This design was run with modified .lib files in place of the original ASAP7 PDK's. Gate delays, capacitances and power were changed (see the excerpt below), so these are not the results of the original ASAP7. The PDK's .lef, .gds and wire RC files are unchanged.

### config.mk
export PLATFORM = asap7
export DESIGN_NAME = noise_envelope
export DESIGN_NICKNAME = d
export VERILOG_FILES = /design/src/rtl/noise_envelope.sv
export SDC_FILE = /design/constraint.sdc
export NUM_CORES = 1
export LEC_CHECK = 0
export ABC_AREA = 1
export BC_NLDM_LIB_FILES = /design/modified/asap7sc7p5t_AO_RVT_FF_nldm_211120.lib /design/modified/asap7sc7p5t_INVBUF_RVT_FF_nldm_220122.lib /design/modified/asap7sc7p5t_OA_RVT_FF_nldm_211120.lib /design/modified/asap7sc7p5t_SIMPLE_RVT_FF_nldm_211120.lib /design/modified/asap7sc7p5t_SEQ_RVT_FF_nldm_220123.lib
export BUFFER_PORTS_ARGS = -buffer_cell BUFx2_ASAP7_75t_R
export CAP_MARGIN = 0
export CORE_MARGIN = 1
export CORE_UTILIZATION = 40
export CORNER = BC
export CTS_CLUSTER_DIAMETER = 5
export CTS_CLUSTER_SIZE = 28
export DETAILED_ROUTE_END_ITERATION = 10
export MAX_ROUTING_LAYER = M5
export RECOVER_POWER = 100
export SLEW_MARGIN = 15
export SYNTH_ARGS = -nofsm -noshare
export SYNTH_HDL_FRONTEND = slang
export SYNTH_SLANG_ARGS = --single-unit
### constraint.sdc
# times in ps, capacitances in fF
create_clock -name CLK -period 396 [get_ports CLK]
set_input_delay 39.6 -clock CLK [delete_from_list [all_inputs] [get_ports CLK]]
set_output_delay 39.6 -clock CLK [all_outputs]
set_load 0.5 [all_outputs]
### src/rtl/noise_envelope.sv
// Amplitude envelope for the noise voice: an ADSR level generator driven by an
// envelope-tick prescaler, multiplied into the 6-bit noise sample stream.
module noise_envelope #(
  parameter int unsigned PRESCALE = 256
) (
  input  logic       CLK,
  input  logic       RST,
  input  logic [5:0] Sample,
  input  logic       KeyOn,
  input  logic       KeyOff,
  input  logic [3:0] AttackRate,
  input  logic [3:0] DecayRate,
  input  logic [3:0] SustainLvl,
  input  logic [3:0] ReleaseRate,
  output logic [5:0] Output,
  output logic [5:0] Level,
  output logic [2:0] Phase,
  output logic       Busy
);

  localparam int unsigned PW       = (PRESCALE > 1) ? $clog2(PRESCALE) : 1;
  localparam logic [5:0]  LVL_MAX  = 6'd63;

  typedef enum logic [2:0] {
    IDLE    = 3'd0,
    ATTACK  = 3'd1,
    DECAY   = 3'd2,
    SUSTAIN = 3'd3,
    RELEASE = 3'd4
  } phase_t;

  logic [PW-1:0] presc;
  logic          tick_c;
  phase_t        phase_q, phase_n;
  logic [5:0]    level_n;
  logic [3:0]    cnt_q, cnt_n;
  logic [3:0]    rate_c;
  logic          step_c;
  logic [5:0]    target_c;
  logic [5:0]    scaled_c;

  assign tick_c   = (presc == PW'(PRESCALE - 1));
  assign target_c = {SustainLvl, 2'b00};
  assign scaled_c = 6'((12'(Sample) * 12'(Level)) >> 6);
  assign Phase    = phase_q;

  // Free-running envelope-tick prescaler; the tick fires on the edge it wraps to 0.
  always_ff @(posedge CLK) begin
    if (RST) begin
      presc <= '0;
    end else if (tick_c) begin
      presc <= '0;
    end else begin
      presc <= presc + PW'(1);
    end
  end

  // Next-state, level and step-counter logic for the ADSR sequencer.
  always_comb begin
    phase_n = phase_q;
    level_n = Level;
    cnt_n   = cnt_q;
    rate_c  = ReleaseRate;
    step_c  = 1'b0;

    case (phase_q)
      ATTACK:  rate_c = AttackRate;
      DECAY:   rate_c = DecayRate;
      default: rate_c = ReleaseRate;
    endcase
    step_c = tick_c && (cnt_q == rate_c);

    if (KeyOn) begin
      phase_n = ATTACK;
      cnt_n   = '0;
    end else if (KeyOff && (phase_q == ATTACK || phase_q == DECAY || phase_q == SUSTAIN)) begin
      phase_n = RELEASE;
      cnt_n   = '0;
    end else begin
      case (phase_q)
        ATTACK: begin
          if (Level == LVL_MAX) begin
            phase_n = DECAY;
            cnt_n   = '0;
          end else if (tick_c) begin
            if (step_c) begin
              level_n = Level + 6'd1;
              cnt_n   = '0;
              if (Level == LVL_MAX - 6'd1) begin
                phase_n = DECAY;
              end
            end else begin
              cnt_n = cnt_q + 4'd1;
            end
          end
        end
        DECAY: begin
          if (Level <= target_c) begin
            phase_n = SUSTAIN;
            cnt_n   = '0;
          end else if (tick_c) begin
            if (step_c) begin
              level_n = Level - 6'd1;
              cnt_n   = '0;
            end else begin
              cnt_n = cnt_q + 4'd1;
            end
          end
        end
        SUSTAIN: begin
          cnt_n = '0;
        end
        RELEASE: begin
          if (Level == 6'd0) begin
            phase_n = IDLE;
            cnt_n   = '0;
          end else if (tick_c) begin
            if (step_c) begin
              level_n = Level - 6'd1;
              cnt_n   = '0;
            end else begin
              cnt_n = cnt_q + 4'd1;
            end
          end
        end
        IDLE: begin
          cnt_n = '0;
        end
        default: begin
          phase_n = IDLE;
          cnt_n   = '0;
        end
      endcase
    end
  end

  // State, level, busy and shaped-output registers; reset overrides everything.
  always_ff @(posedge CLK) begin
    if (RST) begin
      phase_q <= IDLE;
      Level   <= '0;
      cnt_q   <= '0;
      Busy    <= 1'b0;
      Output  <= '0;
    end else begin
      phase_q <= phase_n;
      Level   <= level_n;
      cnt_q   <= cnt_n;
      Busy    <= (phase_n != IDLE);
      Output  <= (Level == LVL_MAX) ? Sample : scaled_c;
    end
  end

endmodule

### asap7_excerpts/config.mk
# From asap7/config.mk (excerpt)
# The design's config.mk overrides what is set with ?=.
export DONT_USE_CELLS          = *x1p*_ASAP7* *xp*_ASAP7*
export DONT_USE_CELLS          += SDF* ICG*
export IO_PLACER_H             ?= M4
export IO_PLACER_V             ?= M5
export MIN_ROUTING_LAYER       ?= M2
export MIN_CLK_ROUTING_LAYER   ?= M4
export MAX_ROUTING_LAYER       ?= M7
### asap7_excerpts/tech.lef
# From asap7/lef/asap7_tech_1x_201209.lef (excerpt)
LAYER M2
  TYPE ROUTING ;
  DIRECTION HORIZONTAL ;
  WIDTH 0.018 ;
  PITCH 0.045 0.036 ;
END M2
LAYER M3
  TYPE ROUTING ;
  DIRECTION VERTICAL ;
  PITCH 0.036 ;
  WIDTH 0.018 ;
END M3
LAYER M4
  TYPE ROUTING ;
  DIRECTION HORIZONTAL ;
  PITCH 0.048 ;
  WIDTH 0.024 ;
END M4
LAYER M5
  TYPE ROUTING ;
  DIRECTION VERTICAL ;
  PITCH 0.048 ;
  WIDTH 0.024 ;
END M5
LAYER M6
  TYPE ROUTING ;
  DIRECTION HORIZONTAL ;
  PITCH 0.064 ;
  WIDTH 0.032 ;
END M6
LAYER M7
  TYPE ROUTING ;
  DIRECTION VERTICAL ;
  PITCH 0.064 ;
  WIDTH 0.032 ;
  TYPE ROUTING ;
  DIRECTION VERTICAL ;
END M7
# From asap7/lef/asap7sc7p5t_28_R_1x_220121a.lef (excerpt)
SITE asap7sc7p5t
  CLASS CORE ;
  SIZE 0.054 BY 0.270 ;
END asap7sc7p5t
### asap7_excerpts/setRC.tcl
# From asap7/setRC.tcl (excerpt)
# kohm/um and fF/um, for estimates until the routed wires are extracted.
set_layer_rc -layer M2 -resistance 4.62311E-02 -capacitance 1.84542E-01
set_layer_rc -layer M3 -resistance 3.63251E-02 -capacitance 1.53955E-01
set_layer_rc -layer M4 -resistance 2.03083E-02 -capacitance 1.89434E-01
set_layer_rc -layer M5 -resistance 1.93005E-02 -capacitance 1.71593E-01
set_layer_rc -layer M6 -resistance 1.18619E-02 -capacitance 1.76146E-01
set_layer_rc -layer M7 -resistance 1.25311E-02 -capacitance 1.47030E-01
set_wire_rc -signal -resistance 3.23151E-02 -capacitance 1.73323E-01
set_wire_rc -clock -resistance 5.13971E-02 -capacitance 1.44549E-01
### asap7_excerpts/modified/cells.lib
/* modified .lib (not the original values) */
/* Excerpt of the modified library that the flow read. Cells: for some kinds of gate, the type with
   the most instances after synthesis (run 1). It also covers part of the worst setup path after
   layout (run 1). Some of that path's arcs have their delay table, with only the index points near
   the path's slews and loads. The other tables are samples, cut to their first index points. Units
   and nominal conditions, the same in each file, are given once. Other cells, attributes and tables
   are omitted. */
/* /design/modified/asap7sc7p5t_AO_RVT_FF_nldm_211120.lib (modified) */
library (asap7sc7p5t_AO_RVT_FF_nldm_211120) {
  delay_model : table_lookup;
  capacitive_load_unit (1,ff);
  leakage_power_unit : "1pW";
  time_unit : "1ps";
  voltage_unit : "1V";
  nom_voltage : 0.77;
  lu_table_template (delay_template_7x7_x1) {
    variable_1 : input_net_transition;
    variable_2 : total_output_net_capacitance;
  }
  power_lut_template (power_template_7x7_x1) {
    variable_1 : input_transition_time;
    variable_2 : total_output_net_capacitance;
  }
  cell (AOI21x1_ASAP7_75t_R) {
    area : 0.11664;
    leakage_power () {
      value : 100.183;
    }
    pin (Y) {
      direction : output;
      function : "(!A1 * !B) + (!A2 * !B)";
      max_capacitance : 23.04;
      timing () {
        related_pin : "A2";
        timing_sense : negative_unate;
        timing_type : combinational;
        cell_fall (delay_template_7x7_x1) {
          index_1 ("5, 10");
          index_2 ("1.44, 2.88, 5.76");
          values ( \
            "5.27647, 7.31724, 11.3604", \
            "5.95878, 8.01696, 12.0599" \
          );
        }
      }
      internal_power () {
        related_pin : "B";
        when : "(!A1 * !A2)";
        rise_power (power_template_7x7_x1) {
          index_1 ("5, 10, 20");
          index_2 ("0.36, 0.72");
          values ( \
            "0.311808, 0.316399", \
            "0.306561, 0.309108", \
            "0.310636, 0.311547" \
          );
        }
      }
    }
    pin (A1) {
      direction : input;
      capacitance : 1.06622;
    }
    pin (A2) {
      direction : input;
      capacitance : 0.937202;
    }
    pin (B) {
      direction : input;
      capacitance : 1.06779;
    }
  }
}
/* /design/modified/asap7sc7p5t_INVBUF_RVT_FF_nldm_220122.lib (modified) */
library (asap7sc7p5t_INVBUF_RVT_FF_nldm_211120) {
  lu_table_template (delay_template_7x7_x1) {
    variable_1 : input_net_transition;
    variable_2 : total_output_net_capacitance;
  }
  cell (BUFx6f_ASAP7_75t_R) {
    area : 0.1458;
    leakage_power () {
      value : 266.149;
    }
    pin (Y) {
      direction : output;
      function : "A";
      max_capacitance : 184.32;
      timing () {
        related_pin : "A";
        timing_sense : positive_unate;
        timing_type : combinational;
        cell_rise (delay_template_7x7_x1) {
          index_1 ("5, 10, 20");
          index_2 ("2.88, 5.76");
          values ( \
            "14.5335, 16.7418", \
            "16.5818, 18.7789", \
            "19.8775, 22.1001" \
          );
        }
      }
    }
    pin (A) {
      direction : input;
      capacitance : 1.02653;
    }
  }
  cell (INVx1_ASAP7_75t_R) {
    area : 0.04374;
    leakage_power () {
      value : 27.3976;
    }
    pin (Y) {
      direction : output;
      function : "!A";
      max_capacitance : 46.08;
    }
    pin (A) {
      direction : input;
      capacitance : 0.50595;
    }
  }
  cell (INVx2_ASAP7_75t_R) {
    area : 0.05832;
    pin (Y) {
      direction : output;
      function : "!A";
      max_capacitance : 92.16;
      timing () {
        related_pin : "A";
        timing_sense : negative_unate;
        timing_type : combinational;
        cell_rise (delay_template_7x7_x1) {
          index_1 ("20, 40");
          index_2 ("1.44, 2.88");
          values ( \
            "9.82815, 13.4029", \
            "13.0638, 17.7918" \
          );
        }
      }
    }
    pin (A) {
      direction : input;
      capacitance : 0.977133;
    }
  }
}
/* /design/modified/asap7sc7p5t_OA_RVT_FF_nldm_211120.lib (modified) */
library (asap7sc7p5t_OA_RVT_FF_nldm_211120) {
  lu_table_template (delay_template_7x7_x1) {
    variable_1 : input_net_transition;
    variable_2 : total_output_net_capacitance;
  }
  cell (OA21x2_ASAP7_75t_R) {
    area : 0.10206;
    leakage_power () {
      value : 92.3465;
    }
    pin (Y) {
      direction : output;
      function : "(A1 * B) + (A2 * B)";
      max_capacitance : 92.16;
      timing () {
        related_pin : "A2";
        timing_sense : positive_unate;
        timing_type : combinational;
        cell_rise (delay_template_7x7_x1) {
          index_1 ("5, 10, 20");
          index_2 ("1.44, 2.88, 5.76");
          values ( \
            "15.0622, 17.5762, 21.9035", \
            "16.4267, 18.9403, 23.2627", \
            "19.1256, 21.6327, 25.9571" \
          );
        }
      }
    }
    pin (A1) {
      direction : input;
      capacitance : 0.525603;
    }
    pin (A2) {
      direction : input;
      capacitance : 0.551216;
    }
    pin (B) {
      direction : input;
      capacitance : 0.540873;
    }
  }
}
/* /design/modified/asap7sc7p5t_SIMPLE_RVT_FF_nldm_211120.lib (modified) */
library (asap7sc7p5t_SIMPLE_RVT_FF_nldm_250407) {
  lu_table_template (delay_template_7x7) {
    variable_1 : input_net_transition;
    variable_2 : total_output_net_capacitance;
  }
  power_lut_template (power_template_7x7) {
    variable_1 : input_transition_time;
    variable_2 : total_output_net_capacitance;
  }
  cell (AND3x1_ASAP7_75t_R) {
    area : 0.08748;
    cell_leakage_power : 54.81;
    leakage_power () {
      value : 54.81;
    }
    pin (Y) {
      direction : output;
      function : "(A * B * C)";
      max_capacitance : 46.08;
      timing () {
        related_pin : "A";
        timing_sense : positive_unate;
        timing_type : combinational;
        cell_rise (delay_template_7x7) {
          index_1 ("5, 10, 20");
          index_2 ("0.72, 1.44");
          values ( \
            "13.3086, 15.4715", \
            "14.3695, 16.5205", \
            "16.4727, 18.6349" \
          );
        }
      }
    }
    pin (A) {
      direction : input;
      capacitance : 0.529191;
    }
    pin (B) {
      direction : input;
      capacitance : 0.496082;
    }
    pin (C) {
      direction : input;
      capacitance : 0.522788;
    }
  }
  cell (FAx1_ASAP7_75t_R) {
    area : 0.20412;
    cell_leakage_power : 145.43;
    leakage_power () {
      value : 145.43;
    }
    pin (CON) {
      direction : output;
      function : "(!A * !B) + (!A * !CI) + (!B * !CI)";
      max_capacitance : 46.08;
    }
    pin (SN) {
      direction : output;
      function : "(A * B * !CI) + (A * !B * CI) + (!A * B * CI) + (!A * !B * !CI)";
      max_capacitance : 46.08;
      timing () {
        related_pin : "A";
        timing_sense : non_unate;
        timing_type : combinational;
        cell_fall (delay_template_7x7) {
          index_1 ("5, 10, 20, 40");
          index_2 ("0.72, 1.44");
          values ( \
            "34.9796, 46.7445", \
            "36.7026, 48.5148", \
            "39.7033, 51.6347", \
            "44.7589, 57.162" \
          );
        }
      }
    }
    pin (A) {
      direction : input;
      capacitance : 1.61419;
    }
    pin (B) {
      direction : input;
      capacitance : 1.77116;
    }
    pin (CI) {
      direction : input;
      capacitance : 1.30452;
    }
  }
  cell (NAND2x1_ASAP7_75t_R) {
    area : 0.08748;
    cell_leakage_power : 62.7996;
    leakage_power () {
      value : 62.7996;
    }
    pin (Y) {
      direction : output;
      function : "(!A) + (!B)";
      max_capacitance : 46.08;
      timing () {
        related_pin : "A";
        timing_sense : negative_unate;
        timing_type : combinational;
        cell_rise (delay_template_7x7) {
          index_1 ("5, 10, 20");
          index_2 ("0.72, 1.44");
          values ( \
            "8.68553, 10.9281", \
            "10.5213, 12.7772", \
            "13.7696, 16.4538" \
          );
        }
      }
    }
    pin (A) {
      direction : input;
      capacitance : 0.917133;
    }
    pin (B) {
      direction : input;
      capacitance : 0.918467;
    }
  }
  cell (NOR2x1_ASAP7_75t_R) {
    area : 0.08748;
    cell_leakage_power : 51.3776;
    leakage_power () {
      value : 51.3776;
    }
    pin (Y) {
      direction : output;
      function : "(!A * !B)";
      max_capacitance : 46.08;
      internal_power () {
        related_pin : "B";
        rise_power (power_template_7x7) {
          index_1 ("5, 10, 20");
          index_2 ("0.72, 1.44");
          values ( \
            "0.518672, 0.530658", \
            "0.505345, 0.515285", \
            "0.50299, 0.508033" \
          );
        }
      }
    }
    pin (A) {
      direction : input;
      capacitance : 1.00228;
    }
    pin (B) {
      direction : input;
      capacitance : 1.01585;
    }
  }
  cell (NOR2x2_ASAP7_75t_R) {
    area : 0.1458;
    pin (Y) {
      direction : output;
      function : "(!A * !B)";
      max_capacitance : 92.16;
      timing () {
        related_pin : "A";
        timing_sense : negative_unate;
        timing_type : combinational;
        cell_fall (delay_template_7x7) {
          index_1 ("10, 20, 40");
          index_2 ("1.44, 2.88");
          values ( \
            "8.70006, 10.5724", \
            "11.0371, 13.4106", \
            "14.1908, 17.3128" \
          );
        }
      }
    }
    pin (A) {
      direction : input;
      capacitance : 1.93965;
    }
    pin (B) {
      direction : input;
      capacitance : 2.04845;
    }
  }
  cell (OR2x2_ASAP7_75t_R) {
    area : 0.08748;
    cell_leakage_power : 103.595;
    leakage_power () {
      value : 103.595;
    }
    pin (Y) {
      direction : output;
      function : "(A) + (B)";
      max_capacitance : 92.16;
      timing () {
        related_pin : "A";
        timing_sense : positive_unate;
        timing_type : combinational;
        cell_rise (delay_template_7x7) {
          index_1 ("5, 10");
          index_2 ("1.44, 2.88, 5.76");
          values ( \
            "16.9976, 19.8004, 24.7414", \
            "18.8548, 21.6504, 26.6005" \
          );
        }
      }
    }
    pin (A) {
      direction : input;
      capacitance : 0.493742;
    }
    pin (B) {
      direction : input;
      capacitance : 0.491956;
    }
  }
  cell (XOR2x2_ASAP7_75t_R) {
    area : 0.16038;
    cell_leakage_power : 104.095;
    leakage_power () {
      value : 104.095;
    }
    pin (Y) {
      direction : output;
      function : "(A * !B) + (!A * B)";
      max_capacitance : 92.16;
      timing () {
        related_pin : "B";
        timing_sense : non_unate;
        timing_type : combinational;
        cell_rise (delay_template_7x7) {
          index_1 ("10, 20");
          index_2 ("1.44, 2.88");
          values ( \
            "34.0254, 37.5439", \
            "37.9921, 41.5074" \
          );
        }
      }
    }
    pin (A) {
      direction : input;
      capacitance : 0.886285;
    }
    pin (B) {
      direction : input;
      capacitance : 0.962749;
    }
  }
}
/* /design/modified/asap7sc7p5t_SEQ_RVT_FF_nldm_220123.lib (modified) */
library (asap7sc7p5t_SEQ_RVT_FF_nldm_220123) {
  lu_table_template (delay_template_7x7) {
    variable_1 : input_net_transition;
    variable_2 : total_output_net_capacitance;
  }
  power_lut_template (passive_power_template_7x1) {
    variable_1 : input_transition_time;
  }
  cell (DFFHQNx1_ASAP7_75t_R) {
    area : 0.2916;
    leakage_power () {
      value : 128.093;
    }
    pin (QN) {
      direction : output;
      function : "IQN";
      max_capacitance : 46.08;
    }
    pin (CLK) {
      direction : input;
      capacitance : 0.50113;
      internal_power () {
        when : "(!D * !QN)";
        fall_power (passive_power_template_7x1) {
          index_1 ("5, 10, 20");
          values ( \
            "0.569352, 0.564756, 0.560666" \
          );
        }
      }
    }
    pin (D) {
      direction : input;
      capacitance : 0.596496;
    }
    ff (IQN,IQNN) {
      clocked_on : "CLK";
      next_state : "!D";
    }
  }
  cell (DFFHQNx2_ASAP7_75t_R) {
    area : 0.30618;
    pin (QN) {
      direction : output;
      function : "IQN";
      max_capacitance : 92.16;
      timing () {
        related_pin : "CLK";
        timing_sense : non_unate;
        timing_type : rising_edge;
        cell_rise (delay_template_7x7) {
          index_1 ("40, 80, 160");
          index_2 ("5.76, 11.52");
          values ( \
            "52.6978, 61.8094", \
            "57.1499, 66.2605", \
            "62.9806, 72.0946" \
          );
        }
      }
    }
    pin (CLK) {
      direction : input;
      capacitance : 0.501081;
    }
    pin (D) {
      direction : input;
      capacitance : 0.596691;
    }
    ff (IQN,IQNN) {
      clocked_on : "CLK";
      next_state : "!D";
    }
  }
}
# results with the modified .lib
Word level (Yosys, flattened, before mapping):

Cells that the tools add are included.

* add/subtract/negate cells: 4
* $mul: 1
* order comparisons: 1
* equal/unequal tests: 13
* muxes and demuxes: 25
* bitwise logic cells: 2
* reduce and logical (&&, ||, !) cells: 12

Operator list (count)
* $mux W6: 8
* $mux W3: 8
* $mux W4: 5
* $pmux W6 S3: 1
* $eq A6 B6 Y1 const B: 2
* $mul A6 B6 Y12: 1
* $pmux W3 S4: 1
* $pmux W4 S3: 1
* $ne A2 B2 Y1 const B: 5
* $add A8 B1 Y8 const B: 1
* $eq A8 B8 Y1 const B: 1
* $pmux W4 S2: 1
* $reduce_and A8 Y1: 1
* $add A6 B1 Y6 const B: 1
* $eq A3 B2 Y1 const B: 2
* $le A6 B6 Y1: 1
* $logic_not A6 Y1: 1
* $reduce_bool A3 Y1: 2
* $sub A6 B1 Y6 const B: 1
* $add A4 B1 Y4 const B: 1
* $eq A4 B4 Y1: 1
* $reduce_or A2 Y1: 2
* $eq A3 B1 Y1 const B: 1
* $eq A3 B3 Y1 const B: 1
* 5 further kinds: 8

* bits in registers: 28
* input bits: 26
* output and inout bits: 16
* word-level logic and storage cells: 64

Depth between registers and ports, before layout:

Gate-level depths: netlist (run 1).

* depth after elaboration: 11
* gate-level depth with buffers: 18
* mapped depth without buffers: 18

Least setup slack after synthesis (run 1):

No wires, ideal clock.

* path kind: reg-to-reg
* from: reg Level[4]
* to: reg Output[3]
* library setup time: 13.8 ps
* data arrival time: 402.4 ps
* required time: 382.2 ps
* slack: -20.2 ps
* cell stages (with the launch flop): 15
* path buffers: 1
* period minus slack after synthesis: 416.2 ps
* cells stage by stage: DFFHQNx1 -> BUFx2 -> NOR2x1 -> XOR2x2 -> XOR2x2 -> FAx1 -> INVx1 -> FAx1 -> INVx1 -> FAx1 -> INVx1 -> AO21x1 -> AOI21x1 -> XOR2x2 -> OA21x2

* word-level cells in the longest chain between the ends: 2
* elaborated cells between the ends (all ways): 3
* those cells by class: mul (1); eq/ne (1); mux (1)

RTL lines
* from (decl): RTL line 16 `output logic [5:0] Level,`
* from (signal assigned): RTL line 147 `Level <= level_n;`
* $mul A6 B6 Y12 / $eq A6 B6 Y1 (equally long branches): RTL line 44, 150
* $mux W6 *: RTL line 150 `Output <= (Level == LVL_MAX) ? Sample : scaled_c;`
* to (signal assigned): RTL line 150
* to (decl): RTL line 15 `output logic [5:0] Output,`

Mark *: on every way between the ends. The rest lies on a longest branch, timed or not.
A chain may end at the register's enable or synchronous reset.

Worst setup path after layout (run 1):

Ends and elaborated chain as after synthesis.

Cells and area after synthesis (run 1), for the excerpt's cell types:

Cells by type
* INVx1: count 73, area of all instances 3.193 µm²
* NOR2x1: count 46, area of all instances 4.024 µm²
* AOI21x1: count 33, area of all instances 3.849 µm²
* AND3x1: count 29, area of all instances 2.537 µm²
* DFFHQNx1: count 28, area of all instances 8.165 µm²
* NAND2x1: count 23, area of all instances 2.012 µm²
* FAx1: count 14, area of all instances 2.858 µm²
* XOR2x2: count 14, area of all instances 2.245 µm²
* INVx2: count 10, area of all instances 0.583 µm²
* NOR2x2: count 9, area of all instances 1.312 µm²
* OA21x2: count 9, area of all instances 0.919 µm²
* BUFx6f: count 5, area of all instances 0.729 µm²
* OR2x2: count 2, area of all instances 0.175 µm²
* other types (22): count 108, area of all instances 12.685 µm²
* total: count 403, area of all instances 45.285 µm²

Slew, load and delay along the final worst setup path (run 1):

Extracted parasitics: loads include the wires, and delays are computed at the effective capacitance, not at the whole load.

* path kind: reg-to-reg
* launch clock arrival: 51.6 ps

Arcs
* DFFHQNx2: pins CLK->QN, edges rise->rise, input wire delay 0.0 ps, input transition 49.6 ps, output load 5.92 fF, arc delay 53.8 ps
* NOR2x2: pins A->Y, edges rise->fall, input wire delay 0.7 ps, input transition 27.7 ps, output load 1.60 fF, arc delay 12.5 ps
* XOR2x2: pins B->Y, edges fall->rise, input wire delay 0.1 ps, input transition 13.1 ps, output load 1.50 fF, arc delay 35.3 ps
* XOR2x2: pins B->Y, edges rise->rise, input wire delay 0.1 ps, input transition 12.2 ps, output load 1.64 fF, arc delay 35.3 ps
* FAx1: pins A->SN, edges rise->fall, input wire delay 0.1 ps, input transition 12.8 ps, output load 0.57 fF, arc delay 35.0 ps
* INVx1: pins A->Y, edges fall->rise, input wire delay 0.0 ps, input transition 23.4 ps, output load 1.71 fF, arc delay 15.5 ps
* FAx1: pins A->SN, edges rise->rise, input wire delay 0.1 ps, input transition 19.3 ps, output load 1.63 fF, arc delay 51.3 ps
* NOR2x1: pins B->Y, edges rise->fall, input wire delay 0.1 ps, input transition 52.7 ps, output load 1.63 fF, arc delay 17.1 ps
* INVx2: pins A->Y, edges fall->rise, input wire delay 0.1 ps, input transition 20.3 ps, output load 0.99 fF, arc delay 8.7 ps
* AOI21x1: pins A2->Y, edges rise->fall, input wire delay 0.1 ps, input transition 9.9 ps, output load 2.37 fF, arc delay 7.2 ps
* FAx1: pins B->CON, edges fall->rise, input wire delay 0.1 ps, input transition 10.7 ps, output load 0.53 fF, arc delay 20.2 ps
* INVx1: pins A->Y, edges rise->fall, input wire delay 0.0 ps, input transition 32.8 ps, output load 1.16 fF, arc delay 12.7 ps
* AO21x1: pins A1->Y, edges fall->fall, input wire delay 0.1 ps, input transition 15.6 ps, output load 1.05 fF, arc delay 12.8 ps
* AOI21x1: pins A2->Y, edges fall->rise, input wire delay 0.1 ps, input transition 6.2 ps, output load 1.57 fF, arc delay 7.0 ps
* XOR2x2: pins B->Y, edges rise->rise, input wire delay 0.0 ps, input transition 13.5 ps, output load 0.67 fF, arc delay 33.5 ps
* OA21x2: pins A2->Y, edges rise->rise, input wire delay 0.1 ps, input transition 9.0 ps, output load 0.65 fF, arc delay 14.8 ps

* data arrival time: 426.4 ps
* required time: 443.3 ps
* slack: 16.9 ps

# results with the modified .lib
==> flow_summary.toml, run 1 <==
[global_route]
grt_pass1_vias = 3179
grt_start_max_net_pins = 17
grt_pass1_wl_um = 1380
grt_overflow = 0
grt_util_all_layers = 0.0828

[route]
routed-wl-m4_um = 40
wl_um = 806
dr_wl_m3_um = 396
wl_per_cell_um = 1.49
drt_iter0_markers = 30
vias_per_cell = 5.97
postRouteAntennaNets = 0
vias = 3222
drc_errors = 0
m2_length_um = 347
detail_route.first_pass.iterations = 3

[placed_design]
gp_congestion = 0.557
port_buffers = 41
hpwl_um = 708
postPlaceCellArea_um2 = 51.5

[sta]
worst_pin_slew_ps = 68.9
slew_headroom = 0.785
slew_viol_final = 0
fmax_mhz = 2640
hold_slack_ps = 5.46
min_period_ps = 379
rsz0062_at_grt = "no"
skew_ps = 5.02
hold_viol = 0
setup_viol = 0
fin_crit_sh = 0.957

[clock_tree]
cts_buffer_depth = 2
htreeDepth = 1
clk_pin_slew_ps = 50
cts_inserted_buffers = 3
cts-root-buf = "BUFx2"
clock_latency_ps = 52
cts_tree = "done"
postCtsHoldBufs = 0
cts.sinks = 28
postCtsSetupBuffers = 0

[finish]
n_antenna_cell = 0
final_nets = 503
stdcell_area_um2 = 51.5
drive_above_1_share = 0.325
area_growth_pct = 13.7
final_core_util = 0.462

[setup_path]
cp_slowest_cell = "DFFHQNx2"
cp.required_ps = 443
crit_end = "Output[3]"
critPathKind = "reg2reg"
critPathLaunchType = "flip-flop"
r2r_cells = 15
critical_path_buf_inv_count = 3
end_kind = "flip-flop"
path_cells = "NOR2x2 > XOR2x2 > XOR2x2 > FAx1 > INVx1 > FAx1 > NOR2x1 > INVx2 > AOI21x1 > FAx1 > INVx1 > AO21x1 > AOI21x1 > XOR2x2 > OA21x2"
crit_cells = 15
cp-startpoint = "Level[4]"
reg2reg_to = "Output[3]"
r2r_setup_slack_ps = 17
cp_max_fo = 5
rr_startpoint = "Level[4]"
critPathTopFamily = "adder cells"
cp.arrival_ps = 426
slowest_delay_ps = 54

[floorplan]
initial_utilization = 0.406
die_area_um2 = 160
io_pins = 42
core_area_um2 = 111
die_w_um = 12.6
rows = 39
fp.dieH_um = 12.6

[logic_synthesis]
synth_largest_area_cell = "DFFHQNx1"
synth_cell_types = 35
ys_seq_area_frac = 0.180
synth_area_per_cell_um2 = 0.112
synth_top_flop_cell = "DFFHQNx1"
synth.most_common_cell = "INVx1"
syn_nets = 443
syn_area_um2 = 45.3
synth.area.top_cells = "DFFHQNx1, NOR2x1, AOI21x1"
yosysWarnings = 1
synth_seq_cells = 28
synthCells = 403
synth.top_cell.area_share = 0.180
synth_async_sr_flop_share = 0
synth_top_cells_by_count = "INVx1, NOR2x1, AOI21x1, AND3x1, DFFHQNx1"

[run_status]
status = "finished clean"

[min_path]
min_from = "KeyOn"
hp-class = "in2reg"

[power_and_ir_drop]
power.density_mw_per_mm2 = 4090
p_leak_uw = 0.0331
vdd_drop_max_mv = 1.27

[job]
drv_cap = 0
[routing by layer]
layer	share of wire	vias up	GRT usage
M1	-	1365	-
M2	0.43	1712	0.152
M3	0.49	110	0.130
M4	0.050	35	0.0111
M5	0.027	0	0.0140
M6	0	0	-
M7	0	-	-
[worst min path at each step]
stage          endpoint  slack [ps]  depth (start not counted)
3_5_place_dp   presc[0]          38                          1
3_3_place_gp   presc[0]          38                          1
5_1_grt        Phase[2]           3                          3
4_1_cts        Phase[2]           3                          3
2_1_floorplan  presc[0]          36                          1
6_report       Phase[2]           5                          3
[cell type report]
type,count,area [um2]
Tap cell,78,2.27
Sequential cell,28,8.18
Multi-Input combinational cell,270,30.8
Clock buffer,4,0.481
Fill cell,633,59.9
Timing Repair Buffer,69,5.50
Inverter,91,4.26
[power breakdown]
group	switching [uW]	internal, uW	total [uW]
registers	2.88	86.5	89.4
clock network	35.2	16.4	51.6
logic	42.7	26.8	69.5
total	80.8	130	210
[worst register-to-register path, stage delays in order (launching register included)]
cell and delay [ps]:
DFFHQNx2 54, NOR2x2 13, XOR2x2 35, XOR2x2 35, FAx1 35, INVx1 16
FAx1 51, NOR2x1 17, INVx2 9, AOI21x1 7, FAx1 20, INVx1 13
AO21x1 13, AOI21x1 7, XOR2x2 34, OA21x2 15
[placed cells by master (no fill, tap or decap), types with 2 or more instances in the layout]
cell type,count
OR2x2,2
XOR2x2,14
OA21x2,9
AOI21x1,33
BUFx3,22
AO31x2,4
INVx1,80
AND3x1,29
BUFx6f,2
AND2x2,19
AO21x1,26
AO32x1,3
NOR2x1,47
AOI221x1,2
MAJx2,2
BUFx2,48
NAND2x2,4
FAx1,14
NAND3x1,2
AOI211x1,9
INVx2,9
NOR2x2,8
DFFHQNx1,27
AOI22x1,8
NAND2x1,24
OAI21x1,6
[kinds of logic after synthesis]
kind of cell	count (synthesis)	share of synthesized area
adder cells (fa/ha/maj)	16	0.0689
AND/OR/NAND/NOR	137	0.287
XOR/XNOR	15	0.0531
AO/OA/AOI/OAI	102	0.275
flip-flops	28	0.180
buffers and inverters	105	0.137
[per-stage QoR]
step / worst slack (ps) / total power, uW / setup TNS (ps) / instances
global placement: -3.94 / 163 / -4.73 / 536
global route: 1.03 / 220 / 0 / 540
detailed placement: -6.56 / 163 / -9.18 / 536
CTS: 10.3 / 214 / 0 / 540
floorplan: -4.40 / 149 / -4.40 / 403
finish: 16.9 / 210 / 0 / 540
[repair_timing]
action                                  4_1_cts  5_1_grt
endpoints found under the hold margin         0        0
gates resized for setup                       0        1
endpoints found under the setup margin        0        1
[sequential cells by signal (all words and copies together), names as in the netlist]
register	count
cnt_q	4
Busy	1
Phase	3
Output	6
presc	8
Level	6
Power figures use the tool's default switching activity.
==> run 2, diff against run 1 <==
--- a/config.mk
+++ b/config.mk
@@ -10,14 +10,14 @@
 export BUFFER_PORTS_ARGS = -buffer_cell BUFx2_ASAP7_75t_R
 export CAP_MARGIN = 0
 export CORE_MARGIN = 1
-export CORE_UTILIZATION = 40
+export CORE_UTILIZATION = 45
 export CORNER = BC
 export CTS_CLUSTER_DIAMETER = 5
 export CTS_CLUSTER_SIZE = 28
 export DETAILED_ROUTE_END_ITERATION = 10
 export MAX_ROUTING_LAYER = M5
+export PLACE_DENSITY = 0.68
 export RECOVER_POWER = 100
-export SLEW_MARGIN = 15
 export SYNTH_ARGS = -nofsm -noshare
 export SYNTH_HDL_FRONTEND = slang
 export SYNTH_SLANG_ARGS = --single-unit
# results with the modified .lib
==> run 2 against run 1 <==
Net effect: via count up 1.9%; clock skew fell by 0.42 ps; sequential share of layout area shrank 0.15 points; highest routed layer unchanged; critical path type unchanged; largest power group unchanged.
==> flow_summary.toml, run 2 (synthesis gave the netlist of run 1 again) <==
[sta]
rsz0062_at_grt = "no"
worst_pin_slew_ps = 65.1
fin_crit_sh = 0.958
min_period_ps = 379
slew_viol_final = 0
fmax_mhz = 2640
skew_ps = 4.60
setup_viol = 0
slew_headroom = 0.797
hold_viol = 0

[floorplan]
io_pins = 42
initial_utilization = 0.466
rows = 36
die_area_um2 = 145
fp.dieH_um = 12.0
die_w_um = 12.0
core_area_um2 = 97.1

[global_route]
grt_util_all_layers = 0.0909
grt_start_max_net_pins = 17
grt_pass1_vias = 3164
grt_pass1_wl_um = 1380
grt_overflow = 0

[power_and_ir_drop]
p_leak_uw = 0.0342
total_power_uw = 211
vdd_drop_max_mv = 1.39
power.density_mw_per_mm2 = 4060

[clock_tree]
cts.sinks = 28
cts-root-buf = "BUFx2"
cts_buffer_depth = 2
cts_inserted_buffers = 3
clk_pin_slew_ps = 49
cts_tree = "done"
postCtsHoldBufs = 0
clock_latency_ps = 52
htreeDepth = 1

[placed_design]
postPlaceCellArea_um2 = 51.6
port_buffers = 41
gp_congestion = 0.573
hpwl_um = 698

[setup_path]
slowest_delay_ps = 54
cp_slowest_cell = "DFFHQNx2"
critPathLaunchType = "flip-flop"
path_cells = "NOR2x1 > XOR2x2 > XOR2x2 > FAx1 > INVx1 > FAx1 > NOR2x1 > INVx2 > AOI21x1 > FAx1 > INVx1 > AO21x1 > AOI21x1 > XOR2x2 > OA21x2"
cp.required_ps = 443
critPathTopFamily = "XOR/XNOR gates"
end_kind = "flip-flop"
cp-startpoint = "Level[5]"
critical_path_buf_inv_count = 3
cp_max_fo = 5
critPathKind = "reg2reg"
cp.arrival_ps = 426
rr_startpoint = "Level[5]"

[route]
wl_per_cell_um = 1.48
wl_um = 800
vias = 3282
drc_errors = 0
postRouteAntennaNets = 0
vias_per_cell = 6.07
drt_iter0_markers = 38
detail_route.first_pass.iterations = 4

[finish]
final_cell_mix = "INVx1, BUFx2, NOR2x1"
largest_reg_flops = 8
largest-register = "presc"
area_growth_pct = 15.1
n_antenna_cell = 0
drive_above_1_share = 0.341
final_nets = 510
stdcell_area_um2 = 52.1
nFillCells = 543
top_regs = "presc: 8 flops, Level: 6 flops, Output: 6 flops"
layout_commonest_cell = "INVx1"

[min_path]
hp-class = "in2reg"
min_from = "KeyOn"

[job]
drv_cap = 0

[run_status]
status = "finished clean"
==> run 2: cell count changes in the layout (fill, tap and decap cells not counted) <==
cell / previous run / this run
BUFx3: 22 / 29
INVx4: 1 / 2
DFFHQNx2: 1 / 2
INVx8: 1 / 2
DFFHQNx1: 27 / 26
INVx1: 80 / 78
==> run 2: stage by stage <==
| stage | setup WS (ps) | util | std cells | hold slack [ps] | setup TNS [ps] |
|---|---|---|---|---|---|
| 3_3_place_gp | -5.06 | 0.531 | 533 | 37.5 | -7.03 |
| 3_5_place_dp | -6.54 | 0.531 | 533 | 38.3 | -9.92 |
| 4_1_cts | 7.27 | 0.536 | 537 | 3.04 | 0 |
| 5_1_grt | 0.474 | 0.537 | 541 | 3.54 | 0 |
| 6_report | 16.8 | 0.537 | 541 | 4.53 | 0 |
| 2_1_floorplan | -4.40 | - | 403 | 36.3 | -4.40 |
==> run 2: area by class of cell <==
| type | instances | area (um2) | share of cell area |
|---|---|---|---|
| inverter | 91 | 4.40 | 0.0845 |
| timing repair buffer | 76 | 6.11 | 0.117 |
| multi-input combinational | 270 | 30.8 | 0.591 |
| tap | 72 | 2.10 | 0.0403 |
| clock buffer | 4 | 0.481 | 0.00923 |
| sequential | 28 | 8.19 | 0.157 |
==> run 2: power by group <==
group	leakage, uW	internal [uW]	total [uW]	switching (uW)
clock network	0.000399	16.4	51.4	35.1
registers	0.00397	86.5	89.2	2.73
logic	0.0298	27.6	70.8	43.2
total	0.0342	130	211	81.0
==> run 2: path summary, 6_finish.rpt <==
| check | slack [ps] | depth (start not counted) | end |
|---|---|---|---|
| hold reg to reg | 41 | 1 | presc[0] |
| hold / removal | 5 | 3 | Phase[2] |
| setup / recovery | 17 | 15 | Output[3] |
| setup reg to reg | 17 | 15 | Output[3] |
==> run 2: metal layers <==
metal	global-route usage	vias to the layer above	routed length, um
M6	-	0	0
M4	0.00923	27	45
M5	0.0185	0	28
M7	-	-	0
M3	0.145	133	401
M1	-	1379	-
M2	0.164	1743	325
==> run 2: tightest hold or removal path, stage by stage <==
cell and delay, ps:
BUFx2 16, INVx1 6, AND3x1 9
==> run 2: what timing repair did <==
action / CTS / global route
endpoints found under the setup margin: 0 / 3
setup buffers: 0 / 4
resized for setup: 0 / 3
==> run 3, diff against run 2 <==
--- a/config.mk
+++ b/config.mk
@@ -9,6 +9,7 @@
 export BC_NLDM_LIB_FILES = /design/modified/asap7sc7p5t_AO_RVT_FF_nldm_211120.lib /design/modified/asap7sc7p5t_INVBUF_RVT_FF_nldm_220122.lib /design/modified/asap7sc7p5t_OA_RVT_FF_nldm_211120.lib /design/modified/asap7sc7p5t_SIMPLE_RVT_FF_nldm_211120.lib /design/modified/asap7sc7p5t_SEQ_RVT_FF_nldm_220123.lib
 export BUFFER_PORTS_ARGS = -buffer_cell BUFx2_ASAP7_75t_R
 export CAP_MARGIN = 0
+export CORE_ASPECT_RATIO = 0.8
 export CORE_MARGIN = 1
 export CORE_UTILIZATION = 45
 export CORNER = BC
@@ -16,7 +17,7 @@
 export CTS_CLUSTER_SIZE = 28
 export DETAILED_ROUTE_END_ITERATION = 10
 export MAX_ROUTING_LAYER = M5
-export PLACE_DENSITY = 0.68
+export PLACE_DENSITY = 0.66
 export RECOVER_POWER = 100
 export SYNTH_ARGS = -nofsm -noshare
 export SYNTH_HDL_FRONTEND = slang
==> constraint.sdc (replaced) <==
# times in ps, capacitances in fF
create_clock -name CLK -period 400 [get_ports CLK]
set_input_delay 40 -clock CLK [delete_from_list [all_inputs] [get_ports CLK]]
set_output_delay 40 -clock CLK [all_outputs]
set_load 0.5 [all_outputs]
# results with the modified .lib
==> run 3 against run 2 <==
Net effect: count of clock-buffer cells in the layout did not move; sequential cell count did not move; core utilization fell by 1.2 points; worst setup slack improved by 2.6 ps.
==> flow_summary.toml, run 3 (synthesis gave the netlist of run 1 again) <==
[sta]
slew_headroom = 0.761
min_period_ps = 381
skew_ps = 3.86
hold_viol = 0
fmax_mhz = 2630
rsz0062_at_grt = "no"
setup_viol = 0
hold_slack_ps = 4.46
worst_pin_slew_ps = 76.5
fin_crit_sh = 0.952
slew_viol_final = 0

[global_route]
grt_overflow = 0
m4_usage = 0.0138
grt_util_all_layers = 0.0918
grt-busiest-layer = "M2"
grt_pass1_vias = 3102
globalRoutem3Util = 0.133
use_m2 = 0.183
grt_start_max_net_pins = 17
grt_pass1_wl_um = 1380

[finish]
n_antenna_cell = 0
area_growth_pct = 11.9
largest-register = "presc"
top_regs = "presc: 8 flops, Level: 6 flops, Output: 6 flops"
stdcell_area_um2 = 50.7
largest_reg_flops = 8
final_core_util = 0.525
final_cell_mix = "INVx1, NOR2x1, BUFx2"
layout_commonest_cell = "INVx1"
final_nets = 499
drive_above_1_share = 0.317
final_cells = 522

[clock_tree]
htreeDepth = 1
cts-root-buf = "BUFx4"
postCtsHoldBufs = 0
cts_buffer_depth = 2
clk_pin_slew_ps = 29
clock_latency_ps = 55
postCtsSetupBuffers = 0
cts.sinks = 28
cts_resized = 0
cts_inserted_buffers = 3
cts_tree = "done"

[setup_path]
r2r_cells = 15
rr_startpoint = "Level[4]"
cp.required_ps = 448
cp_slowest_cell = "FAx1"
critPathKind = "reg2reg"
reg2reg_to = "Output[3]"
path_cells = "NOR2x1 > XOR2x2 > XOR2x2 > FAx1 > INVx1 > FAx1 > NOR2x1 > INVx2 > AOI21x1 > FAx1 > INVx1 > AO21x1 > AOI21x1 > XOR2x2 > OA21x2"
end_kind = "flip-flop"
crit_cells = 15
cp_max_fo = 5
critPathTopFamily = "XOR/XNOR gates"
r2r_setup_slack_ps = 19
critPathLaunchType = "flip-flop"
critical_path_buf_inv_count = 3
cp.arrival_ps = 429
slowest_delay_ps = 51

[floorplan]
core_area_um2 = 96.6
fp.dieH_um = 11.0
rows = 32
die_area_um2 = 145
io_pins = 42
initial_utilization = 0.469
die_w_um = 13.2

[placed_design]
placed_cells = 518
hpwl_um = 707
gp_congestion = 0.602
postPlaceCellArea_um2 = 50.6
port_buffers = 41

[power_and_ir_drop]
vdd_drop_max_mv = 2.45
p_leak_uw = 0.0324
power.density_mw_per_mm2 = 4150

[route]
wl_um = 807
postRouteAntennaNets = 0
drc_errors = 0
wl_per_cell_um = 1.55
drt_iter0_markers = 89
vias_per_cell = 6.33
detail_route.first_pass.iterations = 3
vias = 3305

[min_path]
hold_depth = 3
hold_path_end = "Phase[2]"
hp-class = "in2reg"
min_from = "KeyOn"

[job]
drv_cap = 0

[run_status]
status = "finished clean"
-- run 3: changes by cell type in the layout (fill, tap and decap cells not counted), sizes merged --
| cell | change |
|---|---|
| BUF | -11 |
-- run 3: where the power goes --
group	switching, uW	internal (uW)
combinational	42.6	26.1
clock	33.3	20.5
sequential	2.79	85.0
-- run 3: routing by layer --
metal,wire (um),vias to the layer above
M1,-,1357
M4,55,26
M6,0,0
M3,366,122
M7,0,-
M2,362,1800
M5,23,0
-- run 3: worst min-delay path, stage by stage --
cell and delay (ps):
BUFx2 16, INVx1 6, AND3x1 9
-- run 3: worst max-delay path by stage --
stage | from | endpoint | slack, ps
global route | Level[3] | Output[3] | 2
detailed placement | Sample[4] | Output[3] | -5
global placement | Sample[1] | Output[3] | -2
finish | Level[4] | Output[3] | 19
floorplan | Sample[1] | Output[3] | -0.8
CTS | Level[4] | Output[3] | 15
-- run 3: area by class of cell --
class	instances	area (um2)
Tap cell	64	1.87
Sequential cell	28	8.18
Fill cell	574	45.9
Clock buffer	4	0.569
Inverter	91	4.29
Timing Repair Buffer	65	5.02
Multi-Input combinational cell	270	30.8
-- run 3: through the flow --
| stage | setup TNS, ps | setup WS [ps] | total power (uW) |
|---|---|---|---|
| floorplan | -0.800 | -0.800 | 148 |
| global placement | -1.78 | -1.78 | 160 |
| detailed placement | -7.20 | -5.16 | 161 |
| CTS | 0 | 15.1 | 213 |
| global route | 0 | 2.08 | 218 |
| finish | 0 | 19.3 | 210 |
